This design was run with a modified .lib file in place of the original IHP SG13G2 PDK's. Gate delays, capacitances and power were changed (see the excerpt below), so these are not the results of the original IHP SG13G2. The PDK's .lef, .gds and wire RC files are unchanged.

### src/rtl/free_list_pkg.sv
// Shared sizing parameters and tag/pointer types for the rename free list.
package free_list_pkg;
  localparam int PHY_REGS   = 64;
  localparam int ARCH_REGS  = 32;
  localparam int PHY_WIDTH  = $clog2(PHY_REGS);
  localparam int FREE_DEPTH = PHY_REGS - ARCH_REGS;
  localparam int FL_PTR_W   = $clog2(FREE_DEPTH) + 1;
  localparam int IDX_W      = FL_PTR_W - 1;

  typedef logic [PHY_WIDTH-1:0] phy_tag_t;
  typedef logic [FL_PTR_W-1:0]  fl_ptr_t;
  typedef logic [IDX_W-1:0]     fl_idx_t;
endpackage

### src/rtl/free_list_if.sv
// Rename/retire-side bundle of the free list; master is rename, slave is the list.
interface free_list_if;
  import free_list_pkg::*;

  logic       flush;
  logic [1:0] alloc_req;
  logic       alloc_grant;
  phy_tag_t   alloc_phy_0;
  phy_tag_t   alloc_phy_1;
  fl_ptr_t    free_count;
  logic       retire_valid;
  logic       retire_has_rd;
  phy_tag_t   rd_phy_old_commit;
  logic       overflow_err;

  modport master (
    output flush, alloc_req, retire_valid, retire_has_rd, rd_phy_old_commit,
    input  alloc_grant, alloc_phy_0, alloc_phy_1, free_count, overflow_err
  );

  modport slave (
    input  flush, alloc_req, retire_valid, retire_has_rd, rd_phy_old_commit,
    output alloc_grant, alloc_phy_0, alloc_phy_1, free_count, overflow_err
  );
endinterface

### src/rtl/free_list.sv
// Physical-register free list: two-wide allocate, in-order reclaim at retire,
// single-cycle flush rollback to the committed head.
module free_list
  import free_list_pkg::*;
(
  input  logic       clk,
  input  logic       rst,
  free_list_if.slave bus
);

  phy_tag_t   fl_q [FREE_DEPTH];
  fl_ptr_t    head_q, head_d;
  fl_ptr_t    tail_q, tail_d;
  fl_ptr_t    commit_q, commit_d;
  logic       ovf_q, ovf_d;

  fl_ptr_t    count;
  logic [1:0] n_req;
  logic       grant;
  logic       do_free;
  logic       full;
  logic       wr_en;
  fl_idx_t    head_idx;
  fl_idx_t    head1_idx;

  always_comb begin
    n_req     = {1'b0, bus.alloc_req[0]} + {1'b0, bus.alloc_req[1]};
    count     = tail_q - head_q;
    grant     = !bus.flush && (count >= fl_ptr_t'(n_req));
    do_free   = bus.retire_valid && bus.retire_has_rd;
    full      = (count == fl_ptr_t'(FREE_DEPTH));
    wr_en     = do_free && !full;
    head_idx  = head_q[IDX_W-1:0];
    head1_idx = head_idx + fl_idx_t'(1);

    tail_d   = tail_q;
    commit_d = commit_q;
    head_d   = head_q;
    ovf_d    = ovf_q;

    if (wr_en) begin
      tail_d   = tail_q + fl_ptr_t'(1);
      commit_d = commit_q + fl_ptr_t'(1);
    end
    if (do_free && full) ovf_d = 1'b1;

    // Flush rolls back to the committed head including this cycle's retire.
    if (bus.flush)  head_d = commit_d;
    else if (grant) head_d = head_q + fl_ptr_t'(n_req);
  end

  always_ff @(posedge clk or posedge rst) begin
    if (rst) begin
      head_q   <= '0;
      commit_q <= '0;
      tail_q   <= fl_ptr_t'(FREE_DEPTH);
      ovf_q    <= 1'b0;
      for (int i = 0; i < FREE_DEPTH; i++) fl_q[i] <= phy_tag_t'(ARCH_REGS + i);
    end else begin
      head_q   <= head_d;
      commit_q <= commit_d;
      tail_q   <= tail_d;
      ovf_q    <= ovf_d;
      if (wr_en) fl_q[tail_q[IDX_W-1:0]] <= bus.rd_phy_old_commit;
    end
  end

  assign bus.alloc_grant  = grant;
  assign bus.alloc_phy_0  = fl_q[head_idx];
  assign bus.alloc_phy_1  = bus.alloc_req[0] ? fl_q[head1_idx] : fl_q[head_idx];
  assign bus.free_count   = count;
  assign bus.overflow_err = ovf_q;

endmodule

### src/flat_wrapper.sv
// flat-port wrapper written by rule: the top's interface ports become plain ports
module free_list_flat import free_list_pkg::*;
  (clk, rst, bus_flush, bus_alloc_req, bus_retire_valid, bus_retire_has_rd, bus_rd_phy_old_commit, bus_alloc_grant, bus_alloc_phy_0, bus_alloc_phy_1, bus_free_count, bus_overflow_err);
  free_list_if bus_i ();
  input  logic clk;
  input  logic rst;
  input wire logic [$bits(bus_i.flush)-1:0] bus_flush;
  input wire logic [$bits(bus_i.alloc_req)-1:0] bus_alloc_req;
  input wire logic [$bits(bus_i.retire_valid)-1:0] bus_retire_valid;
  input wire logic [$bits(bus_i.retire_has_rd)-1:0] bus_retire_has_rd;
  input wire logic [$bits(bus_i.rd_phy_old_commit)-1:0] bus_rd_phy_old_commit;
  output wire logic [$bits(bus_i.alloc_grant)-1:0] bus_alloc_grant;
  output wire logic [$bits(bus_i.alloc_phy_0)-1:0] bus_alloc_phy_0;
  output wire logic [$bits(bus_i.alloc_phy_1)-1:0] bus_alloc_phy_1;
  output wire logic [$bits(bus_i.free_count)-1:0] bus_free_count;
  output wire logic [$bits(bus_i.overflow_err)-1:0] bus_overflow_err;
  assign bus_i.flush = bus_flush;
  assign bus_i.alloc_req = bus_alloc_req;
  assign bus_i.retire_valid = bus_retire_valid;
  assign bus_i.retire_has_rd = bus_retire_has_rd;
  assign bus_i.rd_phy_old_commit = bus_rd_phy_old_commit;
  assign bus_alloc_grant = bus_i.alloc_grant;
  assign bus_alloc_phy_0 = bus_i.alloc_phy_0;
  assign bus_alloc_phy_1 = bus_i.alloc_phy_1;
  assign bus_free_count = bus_i.free_count;
  assign bus_overflow_err = bus_i.overflow_err;
  free_list u_core (.clk(clk), .rst(rst), .bus(bus_i));
endmodule
### config.mk
export PLATFORM = ihp-sg13g2
export DESIGN_NAME = free_list_flat
export DESIGN_NICKNAME = d
export VERILOG_FILES = /design/src/rtl/free_list_pkg.sv /design/src/rtl/free_list_if.sv /design/src/rtl/free_list.sv /design/src/flat_wrapper.sv
export SDC_FILE = /design/constraint.sdc
export NUM_CORES = 1
export LEC_CHECK = 0
export ABC_AREA = 1
export BUFFER_PORTS_ARGS = -buffer_cell sg13g2_buf_2
export CORE_ASPECT_RATIO = 2
export CORE_MARGIN = 25
export CORE_UTILIZATION = 45
export DETAILED_ROUTE_END_ITERATION = 7
export LIB_FILES = /design/modified/sg13g2_stdcell_typ_1p20V_25C.lib
export SETUP_SLACK_MARGIN = 0.2
export SLEW_MARGIN = 5
export SYNTH_ARGS = -nofsm -noshare
export SYNTH_HDL_FRONTEND = slang
export SYNTH_SLANG_ARGS = --single-unit
### constraint.sdc
create_clock -name clk -period 4.7 [get_ports clk]
set_input_delay 0.705 -clock clk [delete_from_list [all_inputs] [get_ports clk]]
set_output_delay 0.705 -clock clk [all_outputs]
set_load 0.005 [all_outputs]
### ihp-sg13g2_excerpts/config.mk
# Some lines of ihp-sg13g2/config.mk
# A value set with ?= is a default, which the design's own settings replace.
export DONT_USE_CELLS += \
sg13g2_lgcp_1 \
sg13g2_sighold \
sg13g2_slgcp_1 \
sg13g2_dfrbp_2
export CORE_MARGIN ?= 17.5
export PLACE_DENSITY ?= 0.65
export MIN_ROUTING_LAYER    ?= Metal2
export MAX_ROUTING_LAYER    ?= Metal5
### ihp-sg13g2_excerpts/tech.lef
# Some lines of ihp-sg13g2/lef/sg13g2_tech.lef
LAYER Metal2
  TYPE ROUTING ;
  DIRECTION VERTICAL ;
  PITCH 0.48 ;
  WIDTH 0.20 ;
END Metal2
LAYER Metal3
  TYPE ROUTING ;
  DIRECTION HORIZONTAL ;
  PITCH 0.42 ;
  WIDTH 0.20 ;
END Metal3
LAYER Metal4
  TYPE ROUTING ;
  DIRECTION VERTICAL ;
  PITCH 0.48 ;
  WIDTH 0.20 ;
END Metal4
LAYER Metal5
  TYPE ROUTING ;
  DIRECTION HORIZONTAL ;
  PITCH 0.42 ;
  WIDTH 0.20 ;
END Metal5
# Some lines of ihp-sg13g2/lef/sg13g2_stdcell.lef
SITE CoreSite
  CLASS CORE ;
  SIZE 0.48 BY 3.78 ;
END CoreSite
### ihp-sg13g2_excerpts/setRC.tcl
# Some lines of ihp-sg13g2/setRC.tcl
# Resistance in kohm and capacitance in pF, per um of wire. Final timing uses extracted values instead.
set_layer_rc -layer Metal2 -resistance 2.53519E-03 -capacitance 1.69121E-04
set_layer_rc -layer Metal3 -resistance 1.54329E-03 -capacitance 1.82832E-04
set_layer_rc -layer Metal4 -resistance 6.31424E-04 -capacitance 1.66454E-04
set_layer_rc -layer Metal5 -resistance 6.84051E-04 -capacitance 8.57431E-05
set_wire_rc -signal -resistance 2.07259E-03 -capacitance 1.73072E-04
set_wire_rc -clock -resistance 2.48603E-03 -capacitance 1.44812E-04
### ihp-sg13g2_excerpts/modified/cells.lib
/* Modified .lib (not the original IHP SG13G2 values) */
/* An excerpt, not the whole library; the values are the modified ones that the flow read. It holds,
   for a selection of cell families, the type with the most total area after synthesis (run 1). Some
   cells of the worst setup path after synthesis (run 1) are included. Some of that path's arcs have
   their delay table, with only the index points near the path's slews and loads. Where several
   tables fit an arc's edges, the slowest sets its delay; tables that set no delay on this path are
   left out. Further tables are examples, with their first few index points only. Other cells,
   attributes and tables are omitted. */
/* /design/modified/sg13g2_stdcell_typ_1p20V_25C.lib (modified) */
library (sg13g2_stdcell_typ_1p20V_25C) {
  delay_model : table_lookup;
  capacitive_load_unit (1,pf);
  leakage_power_unit : "1pW";
  time_unit : "1ns";
  voltage_unit : "1V";
  nom_voltage : 1.2;
  power_lut_template (POWER_7x7ds1) {
    variable_1 : input_transition_time;
    variable_2 : total_output_net_capacitance;
  }
  lu_table_template (TIMING_DELAY_7x7ds1) {
    variable_1 : input_net_transition;
    variable_2 : total_output_net_capacitance;
  }
  power_lut_template (passive_POWER_7x1ds1) {
    variable_1 : input_transition_time;
  }
  cell (sg13g2_a21oi_1) {
    area : 9.072;
    cell_leakage_power : 80.1339;
    pin (Y) {
      direction : "output";
      function : "!((A1*A2)+B1)";
      timing () {
        related_pin : "A1";
        timing_sense : negative_unate;
        timing_type : combinational;
        cell_rise (TIMING_DELAY_7x7ds1) {
          index_1 ("0.0186, 0.0966, 0.174");
          index_2 ("0.001, 0.0234");
          values ( \
            "0.0375282, 0.142962", \
            "0.0581182, 0.16893", \
            "0.0693893, 0.190762" \
          );
        }
      }
      internal_power () {
        related_pin : "B1";
        rise_power (POWER_7x7ds1) {
          index_1 ("0.0186, 0.0966");
          index_2 ("0.001, 0.0234");
          values ( \
            "0.00141106, 0.0016926", \
            "0.00137366, 0.00153601" \
          );
        }
      }
    }
    pin (A1) {
      direction : "input";
      capacitance : 0.00355643;
    }
    pin (A2) {
      direction : "input";
      capacitance : 0.0035984;
    }
    pin (B1) {
      direction : "input";
      capacitance : 0.00339638;
    }
  }
  cell (sg13g2_and3_1) {
    area : 12.7008;
    cell_leakage_power : 73.331;
    pin (X) {
      direction : "output";
      function : "(A*B*C)";
      timing () {
        related_pin : "A";
        timing_sense : positive_unate;
        timing_type : combinational;
        cell_rise (TIMING_DELAY_7x7ds1) {
          index_1 ("0.0186, 0.0966");
          index_2 ("0.001, 0.0234");
          values ( \
            "0.0809104, 0.148957", \
            "0.10953, 0.178036" \
          );
        }
      }
    }
    pin (A) {
      direction : "input";
      capacitance : 0.00225679;
    }
    pin (B) {
      direction : "input";
      capacitance : 0.00223782;
    }
    pin (C) {
      direction : "input";
      capacitance : 0.00224501;
    }
  }
  cell (sg13g2_buf_1) {
    area : 7.2576;
    cell_leakage_power : 55.1585;
    pin (X) {
      direction : "output";
      function : "A";
      timing () {
        related_pin : "A";
        timing_sense : positive_unate;
        timing_type : combinational;
        cell_rise (TIMING_DELAY_7x7ds1) {
          index_1 ("0.0186, 0.0966");
          index_2 ("0.0234, 0.039");
          values ( \
            "0.103784, 0.143002", \
            "0.134305, 0.173588" \
          );
        }
      }
    }
    pin (A) {
      direction : "input";
      capacitance : 0.00289714;
    }
  }
  cell (sg13g2_dfrbpq_1) {
    area : 48.9888;
    cell_leakage_power : 204.206;
    pin (Q) {
      direction : "output";
      function : "IQ";
      timing () {
        related_pin : "CLK";
        timing_sense : non_unate;
        timing_type : rising_edge;
        cell_rise (TIMING_DELAY_7x7ds1) {
          index_1 ("0.0186, 0.0966, 0.174");
          index_2 ("0.001, 0.0234");
          values ( \
            "0.10004, 0.141796", \
            "0.124085, 0.166209", \
            "0.140513, 0.18256" \
          );
        }
      }
    }
    pin (CLK) {
      direction : "input";
      capacitance : 0.00276968;
      internal_power () {
        rise_power (passive_POWER_7x1ds1) {
          index_1 ("0.0186, 0.0966, 0.174");
          values ( \
            "0.0079537, 0.00767556, 0.00769457" \
          );
        }
      }
    }
    pin (D) {
      direction : "input";
      capacitance : 0.00141962;
    }
    pin (RESET_B) {
      direction : "input";
      capacitance : 0.00508666;
    }
    ff (IQ,IQN) {
      clear : "RESET_B'";
      clocked_on : "CLK";
      next_state : "D";
    }
  }
  cell (sg13g2_inv_1) {
    area : 5.4432;
    cell_leakage_power : 35.2818;
    pin (Y) {
      direction : "output";
      function : "!(A)";
      timing () {
        related_pin : "A";
        timing_sense : negative_unate;
        timing_type : combinational;
        cell_rise (TIMING_DELAY_7x7ds1) {
          index_1 ("0.0186, 0.0966");
          index_2 ("0.001, 0.0234, 0.039");
          values ( \
            "0.0187139, 0.0772562, 0.116605", \
            "0.0362484, 0.115915, 0.156831" \
          );
        }
      }
    }
    pin (A) {
      direction : "input";
      capacitance : 0.00372769;
    }
  }
  cell (sg13g2_nand2_1) {
    area : 7.2576;
    cell_leakage_power : 28.436;
    pin (Y) {
      direction : "output";
      function : "!(A*B)";
      timing () {
        related_pin : "A";
        timing_sense : negative_unate;
        timing_type : combinational;
        cell_fall (TIMING_DELAY_7x7ds1) {
          index_1 ("0.0186, 0.0966, 0.174");
          index_2 ("0.001, 0.0234");
          values ( \
            "0.0316568, 0.130349", \
            "0.0555778, 0.173879", \
            "0.0690613, 0.211258" \
          );
        }
      }
    }
    pin (A) {
      direction : "input";
      capacitance : 0.00354969;
    }
    pin (B) {
      direction : "input";
      capacitance : 0.00366309;
    }
  }
  cell (sg13g2_nand2b_1) {
    area : 9.072;
    pin (Y) {
      direction : "output";
      function : "!(!A_N*B)";
      timing () {
        related_pin : "B";
        timing_sense : negative_unate;
        timing_type : combinational;
        cell_fall (TIMING_DELAY_7x7ds1) {
          index_1 ("0.0186, 0.0966, 0.174");
          index_2 ("0.001, 0.0234");
          values ( \
            "0.0397482, 0.139131", \
            "0.0642276, 0.176364", \
            "0.0791972, 0.208773" \
          );
        }
      }
    }
    pin (A_N) {
      direction : "input";
      capacitance : 0.00275788;
    }
    pin (B) {
      direction : "input";
      capacitance : 0.00372121;
    }
  }
  cell (sg13g2_nor2_1) {
    area : 7.2576;
    cell_leakage_power : 56.388;
    pin (Y) {
      direction : "output";
      function : "!(A+B)";
      timing () {
        related_pin : "B";
        timing_sense : negative_unate;
        timing_type : combinational;
        cell_fall (TIMING_DELAY_7x7ds1) {
          index_1 ("0.0966, 0.174, 0.3294");
          index_2 ("0.001, 0.0234");
          values ( \
            "0.0332613, 0.0922314", \
            "0.0419986, 0.118701", \
            "0.0530293, 0.15828" \
          );
        }
      }
      internal_power () {
        related_pin : "B";
        rise_power (POWER_7x7ds1) {
          index_1 ("0.0186, 0.0966");
          index_2 ("0.001, 0.0234, 0.039");
          values ( \
            "0.00124528, 0.00147819, 0.00147959", \
            "0.00119877, 0.00133699, 0.00135679" \
          );
        }
      }
    }
    pin (A) {
      direction : "input";
      capacitance : 0.00291905;
    }
    pin (B) {
      direction : "input";
      capacitance : 0.0028023;
    }
  }
  cell (sg13g2_nor3_1) {
    area : 9.072;
    pin (Y) {
      direction : "output";
      function : "!(A+B+C)";
      timing () {
        related_pin : "A";
        timing_sense : negative_unate;
        timing_type : combinational;
        cell_rise (TIMING_DELAY_7x7ds1) {
          index_1 ("0.0186, 0.0966");
          index_2 ("0.001, 0.0234");
          values ( \
            "0.0591103, 0.212214", \
            "0.0788018, 0.233298" \
          );
        }
      }
    }
    pin (A) {
      direction : "input";
      capacitance : 0.00289054;
    }
    pin (B) {
      direction : "input";
      capacitance : 0.00290137;
    }
    pin (C) {
      direction : "input";
      capacitance : 0.00278281;
    }
  }
  cell (sg13g2_o21ai_1) {
    area : 9.072;
    cell_leakage_power : 63.32;
    pin (Y) {
      direction : "output";
      function : "!((A1+A2)*B1)";
      timing () {
        related_pin : "B1";
        timing_sense : negative_unate;
        timing_type : combinational;
        when : "(!A1 * A2)";
        cell_rise (TIMING_DELAY_7x7ds1) {
          index_1 ("0.0186, 0.0966");
          index_2 ("0.001, 0.0234");
          values ( \
            "0.0170373, 0.067511", \
            "0.0324948, 0.0957164" \
          );
        }
      }
    }
    pin (A1) {
      direction : "input";
      capacitance : 0.00404586;
    }
    pin (A2) {
      direction : "input";
      capacitance : 0.00400872;
    }
    pin (B1) {
      direction : "input";
      capacitance : 0.00385156;
    }
  }
  cell (sg13g2_or2_1) {
    area : 9.072;
    cell_leakage_power : 70.0859;
    pin (X) {
      direction : "output";
      function : "(A+B)";
      timing () {
        related_pin : "A";
        timing_sense : positive_unate;
        timing_type : combinational;
        cell_rise (TIMING_DELAY_7x7ds1) {
          index_1 ("0.0186, 0.0966");
          index_2 ("0.001, 0.0234, 0.039");
          values ( \
            "0.0614397, 0.133352, 0.180694", \
            "0.101948, 0.174431, 0.22183" \
          );
        }
      }
    }
    pin (A) {
      direction : "input";
      capacitance : 0.00286375;
    }
    pin (B) {
      direction : "input";
      capacitance : 0.00266466;
    }
  }
  cell (sg13g2_xnor2_1) {
    area : 14.5152;
    cell_leakage_power : 114.913;
    pin (Y) {
      direction : "output";
      function : "!(A^B)";
      timing () {
        related_pin : "A";
        timing_sense : non_unate;
        timing_type : combinational;
        cell_rise (TIMING_DELAY_7x7ds1) {
          index_1 ("0.0186, 0.0966, 0.174");
          index_2 ("0.001, 0.0234");
          values ( \
            "0.0620116, 0.212513", \
            "0.0934091, 0.249185", \
            "0.112914, 0.280858" \
          );
        }
      }
    }
    pin (A) {
      direction : "input";
      capacitance : 0.00685858;
    }
    pin (B) {
      direction : "input";
      capacitance : 0.00620774;
    }
  }
}
(results with the modified .lib)
; ---- After elaboration in Yosys (flattened, before gate mapping)
; Index checks and enable logic that the tools add are counted.
[word_totals]
reg_bits = 211
latch_bits = 0
mem_count = 0
ram_bits = 0
output_inout_bits = 20
mem_bits_ro = 0
[classes]
div = 0
mux = 13
bitwise_logic = 3
add_sub_neg = 6
eq_ne = 1
mul = 0
n_reduce_logical = 8
order_cmp = 5
n_shift = 0
[op_table]
columns = op, count
row1 = $bwmux W192, 1
row2 = $bmux W6 S5, 2
row3 = $mux W6, 9
row4 = $demux W6 S5, 1
row5 = $ge A6 B6 Y1 const B, 3
row6 = $not A5 Y6, 3
row7 = $add A6 B1 Y6 const B, 2
row8 = $add A6 B2 Y6, 1
row9 = $eq A6 B6 Y1 const B, 1
row10 = $ge A6 B2 Y1, 1
row11 = $lt A6 B1 Y1 const B, 1
row12 = $sub A6 B6 Y6, 1
row13 = $add A5 B1 Y5 const B, 1
row14 = $logic_and A1 B1 Y1, 5
row15 = $add A1 B1 Y2, 1
row16 = $logic_not A1 Y1, 2
row17 = $reduce_bool A2 Y1, 1

; ---- Longest topological paths before layout
; Gate-level depths: netlist (run 1).
[depth]
depth_word = 6
depth_mapped = 20

; ---- Least setup slack after synthesis (run 1)
; Ideal clock, no wire load.
[synth_timing]
path_kind = in2out
start = in bus_alloc_req[0]
end = out bus_alloc_grant
path_buffers = 1
t_arrival_ns = 1.209
required_time_ns = 3.995
path_stages = 6
setup_slack_ns = 2.786
cell_sequence = buf_1 > nand2_1 > o21ai_1 > nand2b_1 > nor3_1 > nor2_1
[synth_via]
elab_chain_len = 3
[synth_rtl]
columns = element, line_no
row1 = "start, declared", flat_wrapper.sv:8  ; input wire logic [$bits(bus_i.alloc_req)-1:0] bus_alloc_req;
row2 = $add A1 B1 Y2, free_list.sv:27  ; n_req = {1'b0, bus.alloc_req[0]} + {1'b0, bus.alloc_req[1]};
row3 = $ge A6 B2 Y1, free_list.sv:29  ; grant = !bus.flush && (count >= fl_ptr_t'(n_req));
row4 = $logic_and A1 B1 Y1, free_list.sv:29
row5 = "end, declared", flat_wrapper.sv:12  ; output wire logic [$bits(bus_i.alloc_grant)-1:0] bus_alloc_grant;
; Every way passes these cells.

; ---- Worst setup path after layout (run 1)
[layout_timing]
start = reg u_core.head_q[0]
end = out bus_alloc_phy_1[2]
[layout_via]
elab_chain_len = 6
[layout_rtl]
columns = element, line_no
row1 = "start, declared", free_list.sv:12  ; fl_ptr_t head_q, head_d;
row2 = "start signal, assigned", free_list.sv:54  ; head_q <= '0;
row3 = "start signal, assigned", free_list.sv:60  ; head_q <= head_d;
row4 = $add A5 B1 Y5, free_list.sv:34  ; head1_idx = head_idx + fl_idx_t'(1);
row5 = $not A5 Y6 (implied by the code), free_list.sv:70  ; assign bus.alloc_phy_1 = bus.alloc_req[0] ? fl_q[head1_idx] : fl_q[head_idx];
row6 = $bmux W6 S5, free_list.sv:70
row7 = $mux W6 (implied by the code) (2 in series), free_list.sv:70
row8 = $mux W6 (*), free_list.sv:70
row9 = "end, declared", flat_wrapper.sv:14  ; output wire logic [$bits(bus_i.alloc_phy_1)-1:0] bus_alloc_phy_1;
; Every way passes the cells marked *; elsewhere a longest branch is shown, timed or not. The select of a mux whose other input is x is not followed.

; ---- Cells and area after synthesis (run 1), for the excerpt's cell types
[synth_cell_usage]
columns = cell, count, area_um2
row1 = dfrbpq_1, 211, 10336.6
row2 = nor2_1, 212, 1538.6
row3 = a21oi_1, 165, 1496.9
row4 = o21ai_1, 160, 1451.5
row5 = inv_1, 173, 941.7
row6 = nand2_1, 127, 921.7
row7 = buf_1, 74, 537.1
row8 = nor3_1, 34, 308.4
row9 = xnor2_1, 7, 101.6
row10 = and3_1, 4, 50.8
row11 = nand2b_1, 5, 45.4
row12 = or2_1, 1, 9.1
row13 = types not in the excerpt (18), 296, 3455.5
row14 = all cells, 1469, 21194.9

; ---- Slew, load and delay along the worst setup path after synthesis (run 1)
; Ideal clock, no wire load.
[synth_path_start]
path_kind = in2out
port_arrival_ns = 0.7050
[synth_arcs]
columns = cell, arc, edge_in_out, in_slew_ns, load_pF, cell_delay_ns
row1 = buf_1, A -> X, rise -> rise, 0.0000, 0.0261, 0.1034
row2 = nand2_1, A -> Y, rise -> fall, 0.1031, 0.0096, 0.1031
row3 = o21ai_1, B1 -> Y, fall -> rise, 0.0827, 0.0039, 0.0375
row4 = nand2b_1, B -> Y, rise -> fall, 0.0503, 0.0029, 0.0587
row5 = nor3_1, A -> Y, fall -> rise, 0.0371, 0.0095, 0.1223
row6 = nor2_1, B -> Y, rise -> fall, 0.1213, 0.0159, 0.0790
[synth_path_end]
t_arrival_ns = 1.2089
required_time_ns = 3.9950
setup_slack_ns = 2.7861

(results with the modified .lib)
==> results.toml, run 1 <==
[status]
status = "complete, no violations"

[clock_network]
holdBufCountCts = 0
cts_setup_buffers = 0
cts.sinks = 211
ctsResizeCount = 0
clockRootBuffer = "buf_16"
insertion_delay_ns = 0.24
htreeDepth = 2
cts_tree = "done"
clk_pin_slew_ns = 0.02
clock_path_buffers = 3
cts_made_buffers = 32

[synth]
synth_cell_types = 30
yosys_warnings = 1
ys_seq_area_share_pct = 48.77
synth_compound_area_share_pct = 22.35
synth_comb_area_leader = "compound AO/OA/AOI/OAI gates"
synth_ff_type = "dfrbpq_1"
ys_seq_elements = 211
syn-cell-area_mm2 = 0.02120
synthSimpleGateAreaFrac_pct = 18.28
syn_area_per_cell_um2 = 14.43
muxShareOfSynthArea_pct = 0
synth_fp_nets = 1482
synth_xor_area_share_pct = 0.6164
syn_inst = 1469

[drt]
drc = 0
vias_per_cell = 7.398
wl_mm = 55.90
postRouteAntennaNets = 0
post_drt_wl_per_cell_um = 35.20
drtPass1Iterations = 5
drt_first_iter_violations = 1207
vias = 11750

[timing]
tightest_slew_ns = 0.6096
finalHoldViolCount = 0
fin_crit_sh_pct = 60.01
rsz0062_at_grt = "false"
fanout_violations = 0
skew_ns = 0.006632
slew_headroom_pct = 75.69
finalMaxSlewViolations = 0
max_freq_mhz = 354.5
finalSetupViolCount = 0
period_minus_slack_ns = 2.821
setup_tns_ns = 0

[global_routing]
grt_max_degree = 9
grt_util_metal4_pct = 1.998
overflow = 0
grt_pass1_vias = 10650
grt_usage_pct = 10.03
use_metal3_pct = 12.46
grt_first_pass_wirelength_mm = 81.37
metal2_usage_pct = 27.60
top_usage_layer = "Metal2"
antenna_found_initial = 0

[placed_design]
dp.cells = 1554
gp_congestion = 0.5408
hpwl_mm = 44.18
port_buffers = 32

[worst_setup_path]
timing.critical_path.from_type = "flip-flop"
r2r_end = "u_core.fl_q[99]"
crit_path_frequent_cell = "nor2_1"
r2r_start = "u_core.head_q[2]"
worstPathArrival_ns = 2.12
cp-startpoint = "u_core.head_q[0]"
cpLargestDelayFamily = "simple AND/OR/NAND/NOR gates"
rrSetupSlack_ns = 2.43
crit_buf_inv = 4
cp.required_ns = 3.99
slowest_stage = "nor2_1"
reg2regPathDepth = 19
critPathKind = "flip-flop to primary output"
path_cells = "inv_4, nor2_1, nor2_1, nor2_1, inv_1, buf_1, nand3_1, a21oi_1, nor3_1, nand2b_1, o21ai_1, o21ai_1, buf_2"
path_max_fanout = 7
endpoint_kind = "primary output"
slowest_delay_ns = 0.29

[die]
tap_cells = 0
coreArea_mm2 = 0.04616
die_w_um = 203.5
start_util_pct = 45.93
rows = 80
io_pins = 33
die_h_um = 357.0
die_area_mm2 = 0.07263

[power]
leakage_nw = 627.9
p_per_area_mw_per_mm2 = 290.9
vdd_drop_max_v = 0.007172

[min_path]
whs_path_depth = 1
holdCritPathClass = "flip-flop to flip-flop"
min-delay-start = "u_core.bus.overflow_err"
min_to = "u_core.bus.overflow_err"

[cells_and_area]
diodes = 0
fin_cells = 1588
drive_gt1_share_pct = 7.683
area_growth_pct = 8.824
fin_nets = 1601

[job]
max-cap-violations = 0
-- cell usage after synthesis, types with 5 or more instances --
master    instances  area, µm²
nor2b_1           8      72.58
nand3_1          21      190.5
xnor2_1           7      101.6
nor2_1          212       1539
nand2b_1          5      45.36
nand2_2          20      217.7
inv_1           173      941.7
buf_1            74      537.1
a21oi_1         165       1497
nor2_2           24      261.3
buf_8            16      377.4
dfrbpq_1        211      10340
o21ai_1         160       1452
buf_2            16      145.2
nand2_1         127      921.7
a221oi_1         30      435.5
nor3_1           34      308.4
and2_1            5      45.36
nor4_1           14      152.4
a22oi_1         121       1313
-- layout make-up --
class,instances,area [µm²]
clock buffer,33,1497
multi-input combinational,968,8745
inverter,181,1014
clock inverter,1,10.89
timing repair buffer,194,1466
sequential,211,10340
fill,2698,23090
-- layout by cell type, fill, tap and decap left out --
| master | n |
|---|---|
| nor2b_1 | 8 |
| buf_16 | 33 |
| buf_1 | 162 |
| buf_2 | 32 |
| xnor2_1 | 7 |
| inv_1 | 173 |
| a21oi_2 | 1 |
| o21ai_1 | 160 |
| nor2_2 | 24 |
| nor2b_2 | 3 |
| nand3_1 | 21 |
| and3_1 | 4 |
| or2_1 | 1 |
| a21o_1 | 2 |
| nor2_1 | 212 |
| inv_4 | 5 |
| nand4_1 | 2 |
| and2_1 | 5 |
| nand2_2 | 20 |
| nor3_1 | 34 |
| nand2_1 | 127 |
| dfrbpq_1 | 211 |
| a21oi_1 | 165 |
| xor2_1 | 2 |
| a22oi_1 | 121 |
| nor4_1 | 14 |
| inv_2 | 4 |
| nand2b_1 | 5 |
| a221oi_1 | 30 |
-- power by group --
group / switching (mW) / internal, mW
clock network: 0.599 / 0.655
registers: 0.357 / 2.46
logic: 2.06 / 0.581
total: 3.02 / 3.69
-- registers in the layout, summed over array words and instances (netlist names) --
| name | cells |
|---|---|
| u_core.bus.overflow_err | 1 |
| u_core.head_q | 6 |
| u_core.fl_q | 192 |
| u_core.tail_q | 6 |
| u_core.commit_q | 6 |
-- cells by family after synthesis --
logic type	after synthesis
and+or+nand+nor	480
AOI/OAI and AO/OA	479
buffers and inverters	290
DFF	211
xor gates and xnor gates	9
-- per-stage QoR --
stage	instance area, µm²	total power, mW	hold slack (ns)	setup WS [ns]	util, %
6_report	23070	6.710	0.1951	1.879	49.98
5_1_grt	23070	7.094	0.2012	1.731	49.98
4_1_cts	23070	6.654	0.1975	1.878	49.98
3_5_place_dp	21560	5.396	0.1935	2.163	46.71
3_3_place_gp	21560	5.353	0.1860	2.223	46.71
2_1_floorplan	21200	4.306	0.1825	0.8015	-
-- metal layers --
metal / wire length [µm] / vias to the layer above
Metal1: - / 5375
Metal2: 28130 / 5563
Metal3: 20290 / 796
Metal4: 7404 / 14
Metal5: 78 / -
-- worst max path at each step --
stage                               to  slack (ns)  depth (start not counted)
6_report            bus_alloc_phy_1[2]        1.88                         13
5_1_grt             bus_alloc_phy_1[3]        1.73                         14
4_1_cts             bus_alloc_phy_1[4]        1.88                         11
3_5_place_dp        bus_alloc_phy_1[4]        2.16                         11
3_3_place_gp        bus_alloc_phy_1[3]        2.22                         14
2_1_floorplan  u_core.bus.overflow_err        0.80                          1
Note: power is estimated with default switching activity, not from simulation.
==> run 2: changes to the inputs <==
==> constraint.sdc (replaced) <==
create_clock -name clk -period 2.6 [get_ports clk]
set_input_delay 0.39 -clock clk [delete_from_list [all_inputs] [get_ports clk]]
set_output_delay 0.39 -clock clk [all_outputs]
set_load 0.005 [all_outputs]
(results with the modified .lib)
==> run 2 against run 1 <==
Effect of this change:
- global-route usage grew 0.21 points
- first-iteration DRC count shrank 1.1%
- non-clock buffer count grew 9
- critical path depth shrank 3
==> results.toml, run 2 (synthesized netlist as in run 1, its figures left out) <==
[cells_and_area]
mostFrequentLayoutCells = "211 x dfrbpq_1, 208 x nor2_1, 172 x inv_1"
seq_area_mm2 = 0.01034
multi_input_comb_area_mm2 = 0.008760
area_growth_pct = 9.303
final_common_cell = "dfrbpq_1"
drive_gt1_share_pct = 8.453
largest_register_ffs = 192
nFillCells = 2712
diodes = 0
fin_area_mm2 = 0.02317
top_register = "u_core.fl_q"
fin_nets = 1610

[timing]
finalHoldViolCount = 0
finalMaxSlewViolations = 0
max_freq_mhz = 432.6
fanout_violations = 0
setup_tns_ns = 0
tightest_slew_ns = 0.5654
skew_ns = 0.007068
slew_headroom_pct = 77.45
period_minus_slack_ns = 2.312
finalSetupViolCount = 0
fin_crit_sh_pct = 88.91
rsz0062_at_grt = "true"

[die]
io_pins = 33
start_util_pct = 45.93
rows = 80
coreArea_mm2 = 0.04616
tap_cells = 0
die_w_um = 203.5
die_area_mm2 = 0.07263
die_h_um = 357.0

[worst_setup_path]
rrSetupSlack_ns = 0.56
timing.critical_path.from_type = "flip-flop"
critPathKind = "flip-flop to primary output"
cp.required_ns = 2.21
r2r_end = "u_core.fl_q[8]"
reg2regPathDepth = 18
r2r_start = "u_core.head_q[2]"
path_max_fanout = 8
endpoint_kind = "primary output"
worstPathArrival_ns = 1.92

[clock_network]
insertion_delay_ns = 0.24
htreeDepth = 2
cts_made_buffers = 32
holdBufCountCts = 0
cts_tree = "done"
clk_pin_slew_ns = 0.02
cts.sinks = 211
clock_path_buffers = 3
clockRootBuffer = "buf_16"

[drt]
wl_metal4_mm = 7.588
vias = 11800
postRouteAntennaNets = 0
drc = 0
drtPass1Iterations = 5
wl_metal2_mm = 28.48
post_drt_wl_per_cell_um = 35.44
drt_first_iter_violations = 1194
wl_mm = 56.60
vias_per_cell = 7.391
dr_wl_metal3_mm = 20.41

[placed_design]
hpwl_mm = 44.57
gp_congestion = 0.5662
port_buffers = 32
dpl-instance-area_mm2 = 0.02164

[power]
leakage_nw = 625.0
vdd_drop_max_v = 0.01530
p_per_area_mw_per_mm2 = 527.3

[min_path]
min-delay-start = "u_core.bus.overflow_err"
min_to = "u_core.bus.overflow_err"
whs_path_depth = 1
holdCritPathClass = "flip-flop to flip-flop"

[global_routing]
grt_usage_pct = 10.24
grt_max_degree = 9
antenna_found_initial = 0
overflow = 0
grt_pass1_vias = 10930
grt_first_pass_wirelength_mm = 83.05

[job]
max-cap-violations = 0

[status]
status = "complete, no violations"
[run 2: layer usage]
layer   vias to the layer above  GRT usage (%)  share of wire, %
Metal5                        -              0              0.21
Metal4                       14          2.348                13
Metal3                      792          12.56                36
Metal2                     5611          28.06                50
Metal1                     5386              -                 -
[run 2: worst max-delay path, stage by stage (launching register included)]
cell and delay, ns:
dfrbpq_1 0.20, buf_1 0.23, nand2_1 0.12, nor2_1 0.11
xnor2_1 0.13, buf_1 0.20, inv_1 0.24, nor3_1 0.18
o21ai_1 0.07, o21ai_1 0.10, buf_2 0.10
[run 2: per-stage QoR]
stage	util, %	power (mW)	hold WS (ns)	cells	setup WS (ns)
global route	50.20	12.88	0.2018	1597	0.1938
global placement	46.89	9.716	0.1870	1563	0.4658
floorplan	-	7.760	0.1825	1469	0.5288
detailed placement	46.89	9.790	0.1887	1563	0.4476
CTS	50.17	12.07	0.1932	1597	0.2046
finish	50.20	12.22	0.1932	1597	0.2882
[run 2: worst max path at each step]
stage                     startpoint                 endpoint  slack (ns)
CTS                 u_core.head_q[0]       bus_alloc_phy_1[4]        0.20
global placement    u_core.head_q[0]       bus_alloc_phy_1[0]        0.47
floorplan                        rst  u_core.bus.overflow_err        0.53
finish              u_core.head_q[2]       bus_alloc_phy_1[4]        0.29
detailed placement  u_core.head_q[0]       bus_alloc_phy_1[0]        0.45
global route        u_core.head_q[2]       bus_alloc_phy_1[4]        0.19
[run 2: timing repair]
item	CTS	global route
gates cloned	0	0
setup endpoints to repair	2	7
resized for setup	2	5
setup buffers	0	0
[run 2: final cells by class]
class                   instances  area share, %
inverters                     181          4.385
clock buffers                  33          6.460
multi-input cells             968          37.80
clock inverters                 1        0.04698
repair buffers                203          6.695
flip-flops and latches        211          44.61
[run 2: report_power, final]
| part | switching, mW | total, mW | internal (mW) |
|---|---|---|---|
| clock | 1.08 | 2.27 | 1.18 |
| combinational | 3.78 | 4.84 | 1.07 |
| sequential | 0.664 | 5.10 | 4.44 |
| total | 5.53 | 12.2 | 6.69 |
